## config.mk

```make
export PLATFORM = ihp-sg13g2
export DESIGN_NAME = mc_core_param
export DESIGN_NICKNAME = d
export VERILOG_FILES = /design/src/rtl/mc_core_param.sv
export SDC_FILE = /design/constraint.sdc
export NUM_CORES = 1
export LEC_CHECK = 0
export BUFFER_PORTS_ARGS = -buffer_cell sg13g2_buf_2
export CAP_MARGIN = 40
export CORE_ASPECT_RATIO = 1.5
export CORE_MARGIN = 20
export CORE_UTILIZATION = 25
export DETAILED_ROUTE_END_ITERATION = 6
export HOLD_SLACK_MARGIN = 0.15
export PLACE_DENSITY = 0.43
export RECOVER_POWER = 100
export SLEW_MARGIN = 20
export SYNTH_ARGS = -nofsm -noshare
export SYNTH_HDL_FRONTEND = slang
export SYNTH_SLANG_ARGS = --single-unit
```

## constraint.sdc

```tcl
create_clock -name clock -period 6.6 [get_ports clock]
set_clock_uncertainty 0.2 [all_clocks]
set_input_delay 0.99 -clock clock [delete_from_list [all_inputs] [get_ports clock]]
set_output_delay 0.99 -clock clock [all_outputs]
set_load 0.02 [all_outputs]
```

## src/rtl/mc_core_param.sv

```systemverilog
// mc_core_param: parametrised multicycle MIPS-subset core with one shared ALU,
// a unified req/ack memory port and a halt state for illegal instructions.
module mc_core_param #(
    parameter int          NUM_REGS   = 8,
    parameter logic [31:0] RESET_PC   = 32'h0,
    parameter int          ADDR_WIDTH = 32
) (
    input  logic                  clock,
    input  logic                  reset,
    output logic [ADDR_WIDTH-1:0] mem_addr,
    output logic [31:0]           mem_wdata,
    output logic                  mem_we,
    output logic                  mem_req,
    input  logic                  mem_ack,
    input  logic [31:0]           mem_rdata,
    output logic [31:0]           pcQ,
    output logic [31:0]           instr,
    output logic [3:0]            state,
    output logic                  halted
);
    localparam int RW = (NUM_REGS > 1) ? $clog2(NUM_REGS) : 1;

    typedef enum logic [3:0] {
        S_FETCH  = 4'd0,
        S_DECODE = 4'd1,
        S_MEMADR = 4'd2,
        S_MEMRD  = 4'd3,
        S_MEMWB  = 4'd4,
        S_MEMWR  = 4'd5,
        S_EXEC   = 4'd6,
        S_ALUWB  = 4'd7,
        S_ADDIEX = 4'd8,
        S_ADDIWB = 4'd9,
        S_BRANCH = 4'd10,
        S_JUMP   = 4'd11,
        S_HALT   = 4'd12
    } state_t;

    typedef enum logic [2:0] {
        ALU_ADD, ALU_SUB, ALU_AND, ALU_OR, ALU_SLT
    } alu_t;

    state_t        st, st_nx;
    logic [31:0]   a, b, alu_out, mdr;
    logic [31:0]   rf [NUM_REGS];
    logic [5:0]    op, fn;
    logic [RW-1:0] rs, rt, rd;
    logic [31:0]   simm, rd_a, rd_b;
    logic          is_rt, is_r_alu, is_jr, is_addi;
    logic          is_lw, is_sw, is_beq, is_j, is_jal;
    logic [31:0]   alu_a, alu_b, alu_y;
    alu_t          alu_ctl;
    logic          rf_we;
    logic [RW-1:0] rf_wa;
    logic [31:0]   rf_wd;
    logic [31:0]   addr_full;

    assign op   = instr[31:26];
    assign fn   = instr[5:0];
    assign rs   = instr[21 +: RW];
    assign rt   = instr[16 +: RW];
    assign rd   = instr[11 +: RW];
    assign simm = {{16{instr[15]}}, instr[15:0]};
    assign rd_a = (rs == '0) ? '0 : rf[rs];
    assign rd_b = (rt == '0) ? '0 : rf[rt];

    assign is_rt    = (op == 6'b000000);
    assign is_r_alu = is_rt && (fn inside {6'b100000, 6'b100010,
                      6'b100100, 6'b100101, 6'b101010});
    assign is_jr    = is_rt && (fn == 6'b001000);
    assign is_addi  = (op == 6'b001000);
    assign is_lw    = (op == 6'b100011);
    assign is_sw    = (op == 6'b101011);
    assign is_beq   = (op == 6'b000100);
    assign is_j     = (op == 6'b000010);
    assign is_jal   = (op == 6'b000011);

    // The single ALU also produces pcQ+4 in FETCH and the branch target in DECODE.
    always_comb begin
        alu_a   = pcQ;
        alu_b   = 32'd4;
        alu_ctl = ALU_ADD;
        unique case (st)
            S_DECODE: alu_b = {simm[29:0], 2'b00};
            S_MEMADR, S_ADDIEX: begin
                alu_a = a;
                alu_b = simm;
            end
            S_EXEC: begin
                alu_a = a;
                alu_b = b;
                unique case (fn)
                    6'b100010: alu_ctl = ALU_SUB;
                    6'b100100: alu_ctl = ALU_AND;
                    6'b100101: alu_ctl = ALU_OR;
                    6'b101010: alu_ctl = ALU_SLT;
                    default:   alu_ctl = ALU_ADD;
                endcase
            end
            default: ;
        endcase
    end

    always_comb begin
        alu_y = alu_a + alu_b;
        unique case (alu_ctl)
            ALU_SUB: alu_y = alu_a - alu_b;
            ALU_AND: alu_y = alu_a & alu_b;
            ALU_OR:  alu_y = alu_a | alu_b;
            ALU_SLT: alu_y = {31'b0, $signed(alu_a) < $signed(alu_b)};
            default: ;
        endcase
    end

    always_comb begin
        rf_we = 1'b0;
        rf_wa = rt;
        rf_wd = alu_out;
        unique case (st)
            S_MEMWB: begin
                rf_we = 1'b1;
                rf_wd = mdr;
            end
            S_ALUWB: begin
                rf_we = 1'b1;
                rf_wa = rd;
            end
            S_ADDIWB: rf_we = 1'b1;
            S_JUMP: begin
                rf_we = is_jal;
                rf_wa = RW'(NUM_REGS - 1);
                rf_wd = pcQ;
            end
            default: ;
        endcase
    end

    always_comb begin
        st_nx     = st;
        mem_req   = 1'b0;
        mem_we    = 1'b0;
        addr_full = pcQ;
        unique case (st)
            S_FETCH: begin
                mem_req = 1'b1;
                if (mem_ack) st_nx = S_DECODE;
            end
            S_DECODE: begin
                unique case (1'b1)
                    is_lw, is_sw:  st_nx = S_MEMADR;
                    is_r_alu:      st_nx = S_EXEC;
                    is_jr:         st_nx = S_FETCH;
                    is_addi:       st_nx = S_ADDIEX;
                    is_beq:        st_nx = S_BRANCH;
                    is_j, is_jal:  st_nx = S_JUMP;
                    default:       st_nx = S_HALT;
                endcase
            end
            S_MEMADR: st_nx = is_lw ? S_MEMRD : S_MEMWR;
            S_MEMRD: begin
                mem_req   = 1'b1;
                addr_full = alu_out;
                if (mem_ack) st_nx = S_MEMWB;
            end
            S_MEMWR: begin
                mem_req   = 1'b1;
                mem_we    = 1'b1;
                addr_full = alu_out;
                if (mem_ack) st_nx = S_FETCH;
            end
            S_EXEC:   st_nx = S_ALUWB;
            S_ADDIEX: st_nx = S_ADDIWB;
            S_HALT:   st_nx = S_HALT;
            default:  st_nx = S_FETCH;
        endcase
        // Requests are masked while reset is held so nothing is issued mid-reset.
        if (reset) begin
            mem_req = 1'b0;
            mem_we  = 1'b0;
        end
    end

    assign mem_addr  = addr_full[ADDR_WIDTH-1:0];
    assign mem_wdata = b;
    assign state     = st;
    assign halted    = (st == S_HALT);

    always_ff @(posedge clock) begin
        if (reset) begin
            st      <= S_FETCH;
            pcQ     <= RESET_PC;
            instr   <= '0;
            a       <= '0;
            b       <= '0;
            alu_out <= '0;
            mdr     <= '0;
            for (int i = 0; i < NUM_REGS; i++) rf[i] <= '0;
        end else begin
            st <= st_nx;
            unique case (st)
                S_FETCH: begin
                    if (mem_ack) begin
                        instr <= mem_rdata;
                        pcQ   <= alu_y;
                    end
                end
                S_DECODE: begin
                    a       <= rd_a;
                    b       <= rd_b;
                    alu_out <= alu_y;
                    if (is_jr) pcQ <= rd_a;
                end
                S_MEMADR, S_EXEC, S_ADDIEX: alu_out <= alu_y;
                S_MEMRD: if (mem_ack) mdr <= mem_rdata;
                S_BRANCH: if (a == b) pcQ <= alu_out;
                S_JUMP: pcQ <= {pcQ[31:28], instr[25:0], 2'b00};
                default: ;
            endcase
            if (rf_we && rf_wa != '0) rf[rf_wa] <= rf_wd;
        end
    end
endmodule

```

Word-level counts from Yosys, hierarchy flattened
Memories as Yosys holds them, arrays and structs flattened. A register that Yosys moved wholly into a read port is not among the register bits.
Index checks and enable logic that the tools add are counted.
{ "word_totals": {"ram_bits": 256, "input_bits": 35, "mem_count": 1, "output_inout_bits": 135, "wordCells": 111, "register_bits": 196} }
{ "memory_table": {"columns": ["memory", "words", "word_bits", "rd", "rd_ports_with_merged_regs", "wr", "line_no", "rtl"], "rows": [
  ["rf", 8, 32, 2, 2, 8, "45", "logic [31:0] rf [NUM_REGS];"]
]} }
{ "op_classes": {"reduce_logical": 25, "n_eq_ne": 34, "n_addsub": 2, "magnitude_cmp": 1, "n_bitwise": 3, "muxes": 37} }
{ "ops": {"columns": ["operator", "count"], "rows": [
  ["$mux W32", 8],
  ["$pmux W32 S4", 2],
  ["$pmux W32 S3", 1],
  ["$pmux W32 S2", 1],
  ["$eq A6 B6 Y1 const B", 7],
  ["$add A32 B32 Y32", 1],
  ["$and A32 B32 Y32", 1],
  ["$eq A32 B32 Y1", 1],
  ["$lt A32 B32 Y1", 1],
  ["$or A32 B32 Y32", 1],
  ["$pmux W4 S8", 1],
  ["$reduce_or A32 Y1", 1],
  ["$sub A32 B32 Y32", 1],
  ["$pmux W4 S6", 1],
  ["$mux W3", 7],
  ["$eq A4 B4 Y1 const B", 5],
  ["$eq A4 B3 Y1 const B", 4],
  ["$eq A6 B2 Y1 const B", 2],
  ["$eq A6 B4 Y1 const B", 2],
  ["$mux W4", 3],
  ["$pmux W3 S4", 1],
  ["$mux W1", 10],
  ["$ne A2 B2 Y1 const B", 5],
  ["$reduce_or A3 Y1", 3],
  ["22 further kinds", 32]
]} }

Depth between registers and ports, before layout
Gate-level depths: netlist of the first run.
{ "logic_depth": {"word_depth": 9, "mapped_depth": 23, "ltp_nobuf": 14} }

Least setup slack after synthesis of the first run
Ideal clock, no wire load.
{ "synth_path": {"path_kind": "register -> register", "from": "register st[3], in the netlist state[3]", "to": "register alu_out[30]", "setup_time_ps": 129, "required_ps": 6271, "arrival_ps": 2604, "path_buffers": 7, "stages_incl_launch_ff": 22, "setup_slack_ps": 3667, "period_less_slack_ps": 2933, "cell_sequence": "dfrbpq_1 > buf_8 > nor2b_2 > buf_8 > a22oi_1 > buf_8 > buf_16 > mux2_1 > buf_8 > nor2_2 > inv_1 > a221oi_1 > and4_1 > buf_8 > a221oi_1 > buf_2 > or3_1 > a221oi_1 > o21ai_1 > xnor2_1 > a221oi_1 > a21oi_1"} }
{ "synth_between": {"elab_chain_cells": 5, "elab_cells_between_ends": 19, "cone_classes": "2 x add/sub; 8 x eq/ne; 4 x mux; 2 x bitwise; 3 x reduce/logical"} }
{ "synth_rtl": {"columns": ["element", "line_no", "rtl"], "rows": [
  ["start: declaration", "43", "state_t st, st_nx;"],
  ["start signal: assignment", "199", "st <= st_nx;"],
  ["$eq A4 B2 Y1 (tied with other cells)", "83, 200", null],
  ["$reduce_or A2 Y1 / $reduce_or A3 Y1 (equally long branches)", null, null],
  ["$pmux W32 S3 / $mux W32 (equally long branches)", "83", "unique case (st)"],
  ["$add A32 B32 Y32 (tied with other cells)", "105", "alu_y = alu_a + alu_b;"],
  ["$pmux W32 S4", "106", "unique case (alu_ctl)"],
  ["end signal: assignment", "210", "alu_out <= alu_y;"],
  ["end signal: assignment", "213", "S_MEMADR, S_EXEC, S_ADDIEX: alu_out <= alu_y;"],
  ["end: declaration", "44", "logic [31:0] a, b, alu_out, mdr;"]
]} }
Parallel ways exist; a longest one is shown, timed or not.
A chain may end at the register's enable or synchronous reset.

Worst setup path after layout of the first run
{ "layout_path": {"from": "register st[0], in the netlist state[0]", "to": "register alu_out[30]"} }
Same word-level chain as after synthesis.

==> impl_metrics.tcl, run 1 <==
set metrics [dict create \
    regToRegSetupSlack_ns 2.24 \
    grt_pass1_wl_mm 244 \
    grtUsagemetal3_pct 13.7 \
    max_slew_margin_pct 47.9 \
    grt_max_degree 9 \
    drv_fanout 0 \
    synth.cell_area_sq_um 53000 \
    drt_first_pass_iters 5 \
    power_uw 11200 \
    use_metal4_pct 0.290 \
    num_io_pins 170 \
    yosysWarnings 1 \
    tns_ns 0 \
    layout_min_cycle_time_ns 4.36 \
    yosysTopAreaCellShare_pct 39.4 \
    num_tap_cells 0 \
    routedWlPerCell_um 38.4 \
    drt_wl_total_mm 174 \
    tightest_slew_ns 1.31 \
    gr-total-overflow 0 \
    power_leakage_uw 9.41 \
    hpwl_mm 140 \
    core_area_sq_um 210000 \
    htree_levels 3 \
    syn-mean-instance-area_sq_um 14.3 \
    synth_comb_area_leader "simple AND/OR/NAND/NOR gates" \
    cp-end-kind "register" \
    clock-root-buffer "buf_16" \
    gp_congestion 0.489 \
    ys_ff_latch 426 \
    synth.cells.most_frequent "nand2_1 (881), o21ai_1 (483), dfrbpq_1 (426)" \
    viasPerCell 6.44 \
    area_growth_pct 19.6 \
    ys_types 39 \
    final_nets 4579 \
    setup_violations 0 \
    numClockSinks 426 \
    dr_wl_metal4_mm 8.44 \
    synth_flop_cell "dfrbpq_1" \
    power.density_nw_per_um2 177 \
    cp-start-kind "register" \
    post-route-drc-count 0 \
    critPathRequiredTime_ns 6.58 \
    synth.most_common_cell "nand2_1" \
    criticalPathCategory "reg -> reg" \
    dieArea_sq_um 251000 \
    initialDrtViolationCount 2091 \
    portBuffers 169 \
    clock_latency_ns 0.31 \
    metal3_length_mm 75.6 \
    fmax_mhz 230 \
    ctsLongestPathBuffers 3 \
    yosys-top-cells-area "dfrbpq_1 (39%), nand2_1 (12%), o21ai_1 (8.3%)" \
    route.vias.total 29300 \
    antenna_found_initial 2 \
    antennaDiodeCount 0 \
    dieWidth_um 416 \
    ant_nets 0 \
    yosysSeqAreaShare_pct 39.4 \
    status "finished clean" \
    synthMuxAreaShare_pct 9.32 \
    cts_resized 0 \
    cp-startpoint "state[0]$_SDFFE_PP0P_" \
    slew_violations 0 \
    hold_end "a[22]$_SDFFE_PP0P_" \
    hold_viol 0 \
    reg2regPathDepth 17 \
    grt_pass1_vias 28400 \
    cap_violations 0 \
    cts_tree "built" \
    rsz0062_at_grt "false" \
    die_h_um 604 \
    synth_area_leader_cell "dfrbpq_1" \
    r2r_end "alu_out[30]$_SDFFE_PP0P_" \
    synth-simple-area-share_pct 22.4 \
    drive_above_1_share_pct 2.46 \
    synth_compound_gate_area_share_pct 18.4 \
    ir_drop_v 0.00997 \
    hold_start "a[22]$_SDFFE_PP0P_" \
    r2r_start "state[0]$_SDFFE_PP0P_" \
    arrival_ns 4.34 \
    cts_buffers 63 \
    syn_inst 3708 \
    grtUsageTotal_pct 8.79 \
    metal2Wirelength_mm 90.2 \
    hold_class "reg -> reg" \
    placementRows 148 \
    crit_fanout 8 \
    start_util_pct 25.2 \
    finalCritPeriodShare_pct 66.0 \
    clk_pin_slew_ns 0.03 \
    min_path_cells 2 \
    synth_xor_xnor_area_share_pct 2.74 \
    busiest_layer "Metal2" \
    grtUsagemetal2_pct 21.9 \
]
==> cell type report <==
class                   count  area (sq um)
clock buffers              66          2990
fillers                 14400        147000
inverters                  51           279
multi-input cells        2781         28000
flip-flops and latches    426         20900
tie cells                 426          3090
repair buffers            795          8170
==> metal layers <==
metal	vias up	share of wire, %
Metal5	-	0.047
Metal4	11	4.8
Metal3	920	43
Metal2	13900	52
Metal1	14400	-
==> worst max-delay path by stage <==
stage	endpoint	slack, ns	cells past startpoint
2_1_floorplan	alu_out[30]$_SDFFE_PP0P_	3.67	21
3_3_place_gp	alu_out[30]$_SDFFE_PP0P_	2.46	17
3_5_place_dp	alu_out[30]$_SDFFE_PP0P_	2.39	17
4_1_cts	mem_addr[1]	2.33	12
5_1_grt	pcQ[19]$_SDFFE_PP0P_	1.96	17
6_report	alu_out[30]$_SDFFE_PP0P_	2.24	17
==> cell usage in the layout (no fill, tap or decap), types with 2 or more instances in the layout <==
master,instances
nand3b_1,27
mux2_1,138
xnor2_1,49
xor2_1,51
dfrbpq_1,426
nor4_1,23
nor2_2,4
nor2_1,229
inv_1,50
a22oi_1,202
nor2b_1,43
or3_1,9
mux4_1,64
dlygate4sd3_1,258
nor3_1,52
o21ai_1,483
and4_1,6
a221oi_1,52
nand2b_1,50
a21o_1,35
nand4_1,24
a21oi_1,214
or2_1,14
tiehi,426
buf_16,66
and3_1,16
or4_1,6
nor2b_2,2
a21oi_2,2
buf_1,503
and2_1,40
buf_2,34
nand2_1,881
nand3_1,62
==> per-stage QoR <==
stage / utilization [%] / cells / instance area, sq um / hold WS (ns) / setup slack (ns)
finish: 30.2 / 4545 / 63400 / 0.147 / 2.24
global route: 30.2 / 4545 / 63400 / 0.177 / 1.96
CTS: 30.3 / 4545 / 63700 / 0.150 / 2.33
detailed placement: 26.9 / 4221 / 56500 / 0.0919 / 2.39
global placement: 26.9 / 4221 / 56500 / 0.0881 / 2.46
floorplan: - / 4133 / 56100 / 0.0781 / 3.67
==> worst max-delay path, cell delays in order, from the launching register on <==
cell,delay [ns]
dfrbpq_1,0.24
buf_1,0.16
nor2b_1,0.30
a22oi_1,0.36
buf_1,0.27
buf_1,0.22
mux2_1,0.26
nor2_1,0.07
nor2_1,0.23
nand4_1,0.25
or2_1,0.25
a221oi_1,0.43
or2_2,0.22
a221oi_1,0.12
o21ai_1,0.21
xnor2_1,0.11
a221oi_1,0.22
a21oi_1,0.10
==> sequential cells by signal, summed over array words and instances, names as in the netlist, named ones only <==
| signal | count |
|---|---|
| rf | 224 |
| a | 32 |
| alu_out | 32 |
| instr | 32 |
| mdr | 32 |
| mem_wdata | 32 |
| pcQ | 32 |
| state | 4 |
==> repair_timing <==
action / 4_1_cts / 5_1_grt
hold buffers: 258 / 0
setup buffers: 0 / 0
endpoints found under the setup margin: 0 / 0
hold endpoints to repair: 258 / 0
==> logic make-up after synthesis <==
| family | Yosys count |
|---|---|
| buffers and inverters | 500 |
| DFF | 426 |
| xor gates and xnor gates | 100 |
| and+or+nand+nor | 1491 |
| AOI/OAI and AO/OA | 988 |
| other | 1 |
| muxes | 202 |
==> power breakdown <==
group | switching (uW) | internal, uW | total, uW
clock network | 845 | 1450 | 2310
logic | 3000 | 1740 | 4740
registers | 336 | 3860 | 4190
Note: power is estimated with default switching activity, not from simulation.
==> run 2, diff against run 1 <==
--- a/config.mk
+++ b/config.mk
@@ -12,7 +12,7 @@
 export CORE_UTILIZATION = 25
 export DETAILED_ROUTE_END_ITERATION = 6
 export HOLD_SLACK_MARGIN = 0.15
-export PLACE_DENSITY = 0.43
+export PLACE_DENSITY = 0.45
 export RECOVER_POWER = 100
 export SLEW_MARGIN = 20
 export SYNTH_ARGS = -nofsm -noshare
==> constraint.sdc (replaced) <==
create_clock -name clock -period 3.7 [get_ports clock]
set_clock_uncertainty 0.2 [all_clocks]
set_input_delay 0.555 -clock clock [delete_from_list [all_inputs] [get_ports clock]]
set_output_delay 0.555 -clock clock [all_outputs]
set_load 0.02 [all_outputs]
==> run 2 against run 1 <==
Count of clock-buffer cells in the layout unchanged; wire length up 0.27%; critical endpoint is now instr[25]$_SDFFE_PP0P_; sequential power up 77%; sequential cell count unchanged; sequential share of layout area down 0.80 points; via count up 2.3%; core utilization up 0.75 points.
==> impl_metrics.tcl, run 2 (synthesis results as in run 1) <==
set metrics [dict create \
    crit_chain "xor2_1, nor4_1, nand4_1, o21ai_1, nand2_1, nor3_1, and2_1, buf_2, buf_2, nand2_1, a21oi_1, dlygate4sd3_1" \
    cap_violations 0 \
    cp_slowest_cell "nor4_1" \
    largest_reg_flops 224 \
    ir_drop_v 0.0243 \
    drv_fanout 0 \
    dieArea_sq_um 251000 \
    grt_max_degree 9 \
    post-route-drc-count 0 \
    drt_wl_total_mm 175 \
    critPathRequiredTime_ns 3.70 \
    cp-start-kind "register" \
    numClockSinks 426 \
    max_slew_margin_pct 73.2 \
    gr-total-overflow 0 \
    num_tap_cells 0 \
    cp_top_family "simple AND/OR/NAND/NOR gates" \
    tightest_slew_ns 0.672 \
    fmax_mhz 285 \
    die_h_um 604 \
    dieWidth_um 416 \
    arrival_ns 3.50 \
    final_common_cell "nand2_1" \
    criticalPathCategory "reg -> reg" \
    cts_tree "built" \
    metal2Wirelength_mm 91.1 \
    gp_congestion 0.493 \
    htree_levels 3 \
    grt_pass1_wl_mm 245 \
    antennaDiodeCount 0 \
    worstPathBufferInverterCount 3 \
    dp.cells 4298 \
    placementRows 148 \
    ant_nets 0 \
    cp-startpoint "mem_wdata[25]$_SDFFE_PP0P_" \
    grt_pass1_vias 29000 \
    viasPerCell 6.40 \
    layout_min_cycle_time_ns 3.50 \
    cts_buffers 63 \
    power.density_nw_per_um2 312 \
    top_register "rf" \
    num_io_pins 170 \
    r2r_start "mem_wdata[25]$_SDFFE_PP0P_" \
    metal3_length_mm 73.1 \
    drive_above_1_share_pct 3.23 \
    core_area_sq_um 210000 \
    status "finished clean" \
    r2r_end "instr[25]$_SDFFE_PP0P_" \
    crit_end "instr[25]$_SDFFE_PP0P_" \
    ctsLongestPathBuffers 3 \
    clk_pin_slew_ns 0.03 \
    slowest_delay_ns 0.46 \
    crit_fanout 8 \
    route.vias.total 30000 \
    dr_wl_metal4_mm 10.5 \
    cp_num_cells 12 \
    hold_class "reg -> reg" \
    n_fill_cell 14300 \
    postLayoutCellArea_sq_um 65000 \
    final_cell_count_no_fill 4682 \
    tns_ns 0 \
    final_nets 4716 \
    clock-root-buffer "buf_16" \
    power_leakage_uw 9.34 \
    start_util_pct 25.2 \
    rsz0062_at_grt "false" \
    portBuffers 169 \
    hold_viol 0 \
    clock_latency_ns 0.32 \
    slew_violations 0 \
    register_area_sq_um 20900 \
    drt_first_pass_iters 5 \
    initialDrtViolationCount 2290 \
    reg2regPathDepth 12 \
    antenna_found_initial 7 \
    cp-end-kind "register" \
    regToRegSetupSlack_ns 0.20 \
    finalCritPeriodShare_pct 94.7 \
    grtUsageTotal_pct 8.82 \
    hpwl_mm 141 \
    setup_violations 0 \
    routedWlPerCell_um 37.3 \
    mostFrequentLayoutCells "nand2_1 (880), buf_1 (561), o21ai_1 (483)" \
    placed_area_sq_um 57200 \
    multi_input_area_sq_um 28100 \
    min_path_cells 2 \
    area_growth_pct 22.6 \
]
## run 2: cell count changes in the layout (fill, tap and decap cells not counted), sizes merged
cell         before  now
buf             603  691
dlygate4sd3     258  307
## run 2: layer usage
| metal | vias up | track usage (%) | part of all wire [%] |
|---|---|---|---|
| Metal1 | 14700 | - | - |
| Metal2 | 14200 | 22.2 | 52 |
| Metal5 | - | 0 | 0.10 |
| Metal4 | 27 | 0.665 | 6.0 |
| Metal3 | 1063 | 13.3 | 42 |
## run 2: worst reg2reg max path, stage by stage (launching register included)
cell	delay (ns)
dfrbpq_1	0.28
xor2_1	0.31
nor4_1	0.46
nand4_1	0.20
o21ai_1	0.12
nand2_1	0.19
nor3_1	0.29
and2_1	0.31
buf_2	0.30
buf_2	0.21
nand2_1	0.08
a21oi_1	0.06
dlygate4sd3_1	0.38
## run 2: stage by stage
| step | setup slack [ns] | utilization (%) | total power [uW] | hold WS, ns |
|---|---|---|---|---|
| after floorplan | 0.767 | - | 13400 | 0.0781 |
| after global placement | 0.158 | 27.2 | 16200 | 0.0880 |
| after detailed placement | 0.0842 | 27.2 | 16100 | 0.0908 |
| after CTS | 0.0586 | 31.0 | 20300 | 0.150 |
| after global routing | 0.0118 | 30.9 | 21300 | 0.152 |
| final | 0.197 | 30.9 | 20300 | 0.144 |
## run 2: final cells by class
type                    instances  share of cell area, %
clock buffers                  66                   4.61
repair buffers                932                   14.9
inverters                      51                  0.430
tie cells                     426                   4.76
flip-flops and latches        426                   32.1
multi-input cells            2781                   43.2
## run 2: power breakdown
part,switching (uW),total [uW],internal [uW]
Combinational,5460,8780,3320
Sequential,548,7430,6880
Clock,1500,4100,2590
## run 2: how the worst min path moves through the flow
stage	startpoint	endpoint	slack (ns)
after CTS	mem_rdata[12]	instr[12]$_SDFFE_PP0P_	0.15
after global placement	mdr[26]$_SDFFE_PP0P_	mdr[26]$_SDFFE_PP0P_	0.09
final	instr[24]$_SDFFE_PP0P_	instr[24]$_SDFFE_PP0P_	0.14
after detailed placement	mdr[26]$_SDFFE_PP0P_	mdr[26]$_SDFFE_PP0P_	0.09
after floorplan	mdr[0]$_SDFFE_PP0P_	mdr[0]$_SDFFE_PP0P_	0.08
after global routing	mem_rdata[13]	instr[13]$_SDFFE_PP0P_	0.15
## run 2: repair_timing
| item | 4_1_cts | 5_1_grt |
|---|---|---|
| setup buffers | 0 | 11 |
| setup endpoints to repair | 0 | 29 |
| resized for setup | 0 | 9 |
| hold buffers | 299 | 8 |
| endpoints found under the hold margin | 286 | 15 |
==> run 3, diff against run 2 <==
--- a/config.mk
+++ b/config.mk
@@ -9,10 +9,10 @@
 export CAP_MARGIN = 40
 export CORE_ASPECT_RATIO = 1.5
 export CORE_MARGIN = 20
-export CORE_UTILIZATION = 25
+export CORE_UTILIZATION = 56
 export DETAILED_ROUTE_END_ITERATION = 6
 export HOLD_SLACK_MARGIN = 0.15
-export PLACE_DENSITY = 0.45
+export PLACE_DENSITY = 0.88
 export RECOVER_POWER = 100
 export SLEW_MARGIN = 20
 export SYNTH_ARGS = -nofsm -noshare
==> run 3 against run 2 <==
Wire length grew 1.2%; register-to-register slack lost 0.12 ns; sequential cell count is the same; clock power is essentially flat; cell count shrank 1.9%; die area shrank 52%; sequential share of layout area grew 0.63 points.
==> impl_metrics.tcl, run 3 (synthesis results as in run 1) <==
set metrics [dict create \
    num_io_pins 170 \
    largest_reg_flops 224 \
    dieWidth_um 291 \
    antennaDiodeCount 0 \
    finalCritPeriodShare_pct 97.9 \
    portBuffers 169 \
    worstPathBufferInverterCount 5 \
    clk_pin_slew_ns 0.03 \
    viasPerCell 7.64 \
    holdWs_ns 0.151 \
    status "finished clean" \
    initialDrtViolationCount 4577 \
    cp-start-kind "register" \
    numClockSinks 426 \
    hold_class "reg -> reg" \
    ant_nets 0 \
    arrival_ns 3.58 \
    drt_first_pass_iters 7 \
    final_nets 4625 \
    grtUsageTotal_pct 18.5 \
    gr-total-overflow 0 \
    metal3_length_mm 66.7 \
    grt_pass1_vias 31800 \
    power_leakage_uw 2.37 \
    antenna_found_initial 0 \
    cp_slowest_cell "nor4_1" \
    setup_ws_ns 0.0773 \
    cts_tree "built" \
    route.vias.total 35100 \
    drv_fanout 0 \
    gp_congestion 0.589 \
    mostFrequentLayoutCells "nand2_1 (881), buf_1 (540), o21ai_1 (483)" \
    hold_viol 0 \
    final_common_cell "nand2_1" \
    hold_end "rf[7][7]$_SDFFCE_PN0P_" \
    clock_latency_ns 0.29 \
    routedWlPerCell_um 38.5 \
    pre_cts_ws_ns 0.143 \
    criticalPathCategory "reg -> reg" \
    hold_start "rf[7][7]$_SDFFCE_PN0P_" \
    n_fill_cell 4043 \
    drive_above_1_share_pct 2.96 \
    regToRegSetupSlack_ns 0.08 \
    area_growth_pct 20.2 \
    slowest_delay_ns 0.80 \
    ctsLongestPathBuffers 3 \
    cp_common_cell "buf_1" \
    r2r_end "rf[4][9]$_SDFFCE_PN0P_" \
    cap_violations 0 \
    hpwl_mm 115 \
    ir_drop_v 0.00631 \
    cts_buffers 63 \
    power.density_nw_per_um2 317 \
    critPathRequiredTime_ns 3.65 \
    crit_fanout 8 \
    r2r_start "state[1]$_SDFFE_PP0P_" \
    dieArea_sq_um 121000 \
    max_slew_margin_pct 60.7 \
    min_path_cells 2 \
    num_tap_cells 0 \
    metal2Wirelength_mm 70.0 \
    top_register "rf" \
    post-route-drc-count 0 \
    start_util_pct 56.5 \
    fin_util_pct 67.9 \
    reg2regPathDepth 11 \
    drt_wl_total_mm 177 \
    fmax_mhz 276 \
    cp_top_family "simple AND/OR/NAND/NOR gates" \
    die_h_um 417 \
    layout_min_cycle_time_ns 3.62 \
    grt_pass1_wl_mm 255 \
    crit_chain "buf_2, inv_1, buf_1, nor4_1, nor2_1, or4_1, nor2_1, buf_1, buf_1, nand2_1, o21ai_1" \
    dr_wl_metal4_mm 38.1 \
    setup_violations 0 \
    clock-root-buffer "buf_16" \
    grt_max_degree 9 \
    placementRows 99 \
    htree_levels 3 \
    tightest_slew_ns 0.986 \
    slew_violations 0 \
    cp-end-kind "register" \
    core_area_sq_um 93900 \
]
[run 3: cell count changes in the layout (fill, tap and decap cells not counted), sizes merged]
cell / delta
buf: -33
dlygate4sd3: -58
[run 3: cell type report]
type	instances	area (sq um)	area share [%]
Multi-Input combinational cell	2781	28000	44.0
Sequential cell	426	20900	32.7
Timing Repair Buffer	841	8470	13.3
Inverter	51	279	0.438
Tie cell	426	3090	4.85
Clock buffer	66	2990	4.70
[run 3: worst max-delay path by stage]
stage	from	end	slack [ns]	cells past startpoint
after detailed placement	state[0]$_SDFFE_PP0P_	pcQ[30]$_SDFFE_PP0P_	0.14	18
after global routing	state[1]$_SDFFE_PP0P_	pcQ[30]$_SDFFE_PP0P_	-0.03	21
after floorplan	state[3]$_SDFFE_PP0P_	alu_out[30]$_SDFFE_PP0P_	0.77	21
after global placement	state[1]$_SDFFE_PP0P_	alu_out[30]$_SDFFE_PP0P_	0.22	18
after CTS	state[1]$_SDFFE_PP0P_	pcQ[30]$_SDFFE_PP0P_	0.15	18
final	state[1]$_SDFFE_PP0P_	rf[4][9]$_SDFFCE_PN0P_	0.08	11
[run 3: layer usage]
metal	up-vias	GRT usage [%]	share of wire, %
Metal1	14500	-	-
Metal2	16100	44.8	40
Metal3	4272	24.4	38
Metal4	256	7.26	22
Metal5	-	0.412	1.2
[run 3: where the power goes]
| part | total [uW] | switching [uW] | internal, uW |
|---|---|---|---|
| Combinational | 8670 | 5410 | 3260 |
| Clock | 4090 | 1490 | 2590 |
| Sequential | 7450 | 568 | 6880 |
[run 3: tightest hold or removal path, cell delays in order (launching register included)]
cell and delay [ns]:
dfrbpq_1 0.20, nand2_1 0.05, o21ai_1 0.06
[run 3: what timing repair did]
item / in CTS / in global routing
endpoints found under the setup margin: 0 / 26
endpoints found under the hold margin: 249 / 0
setup buffers: 0 / 17
hold buffers: 249 / 0
resized for setup: 0 / 5
[run 3: metrics by stage]
stage,total power (uW),instances,TNS [ns],area [sq um]
floorplan,13400,4133,0,56100
global placement,15300,4259,0,56800
detailed placement,15500,4259,0,56800
CTS,19500,4574,0,63900
global route,20800,4591,-0.0532,63800
finish,20200,4591,0,63800
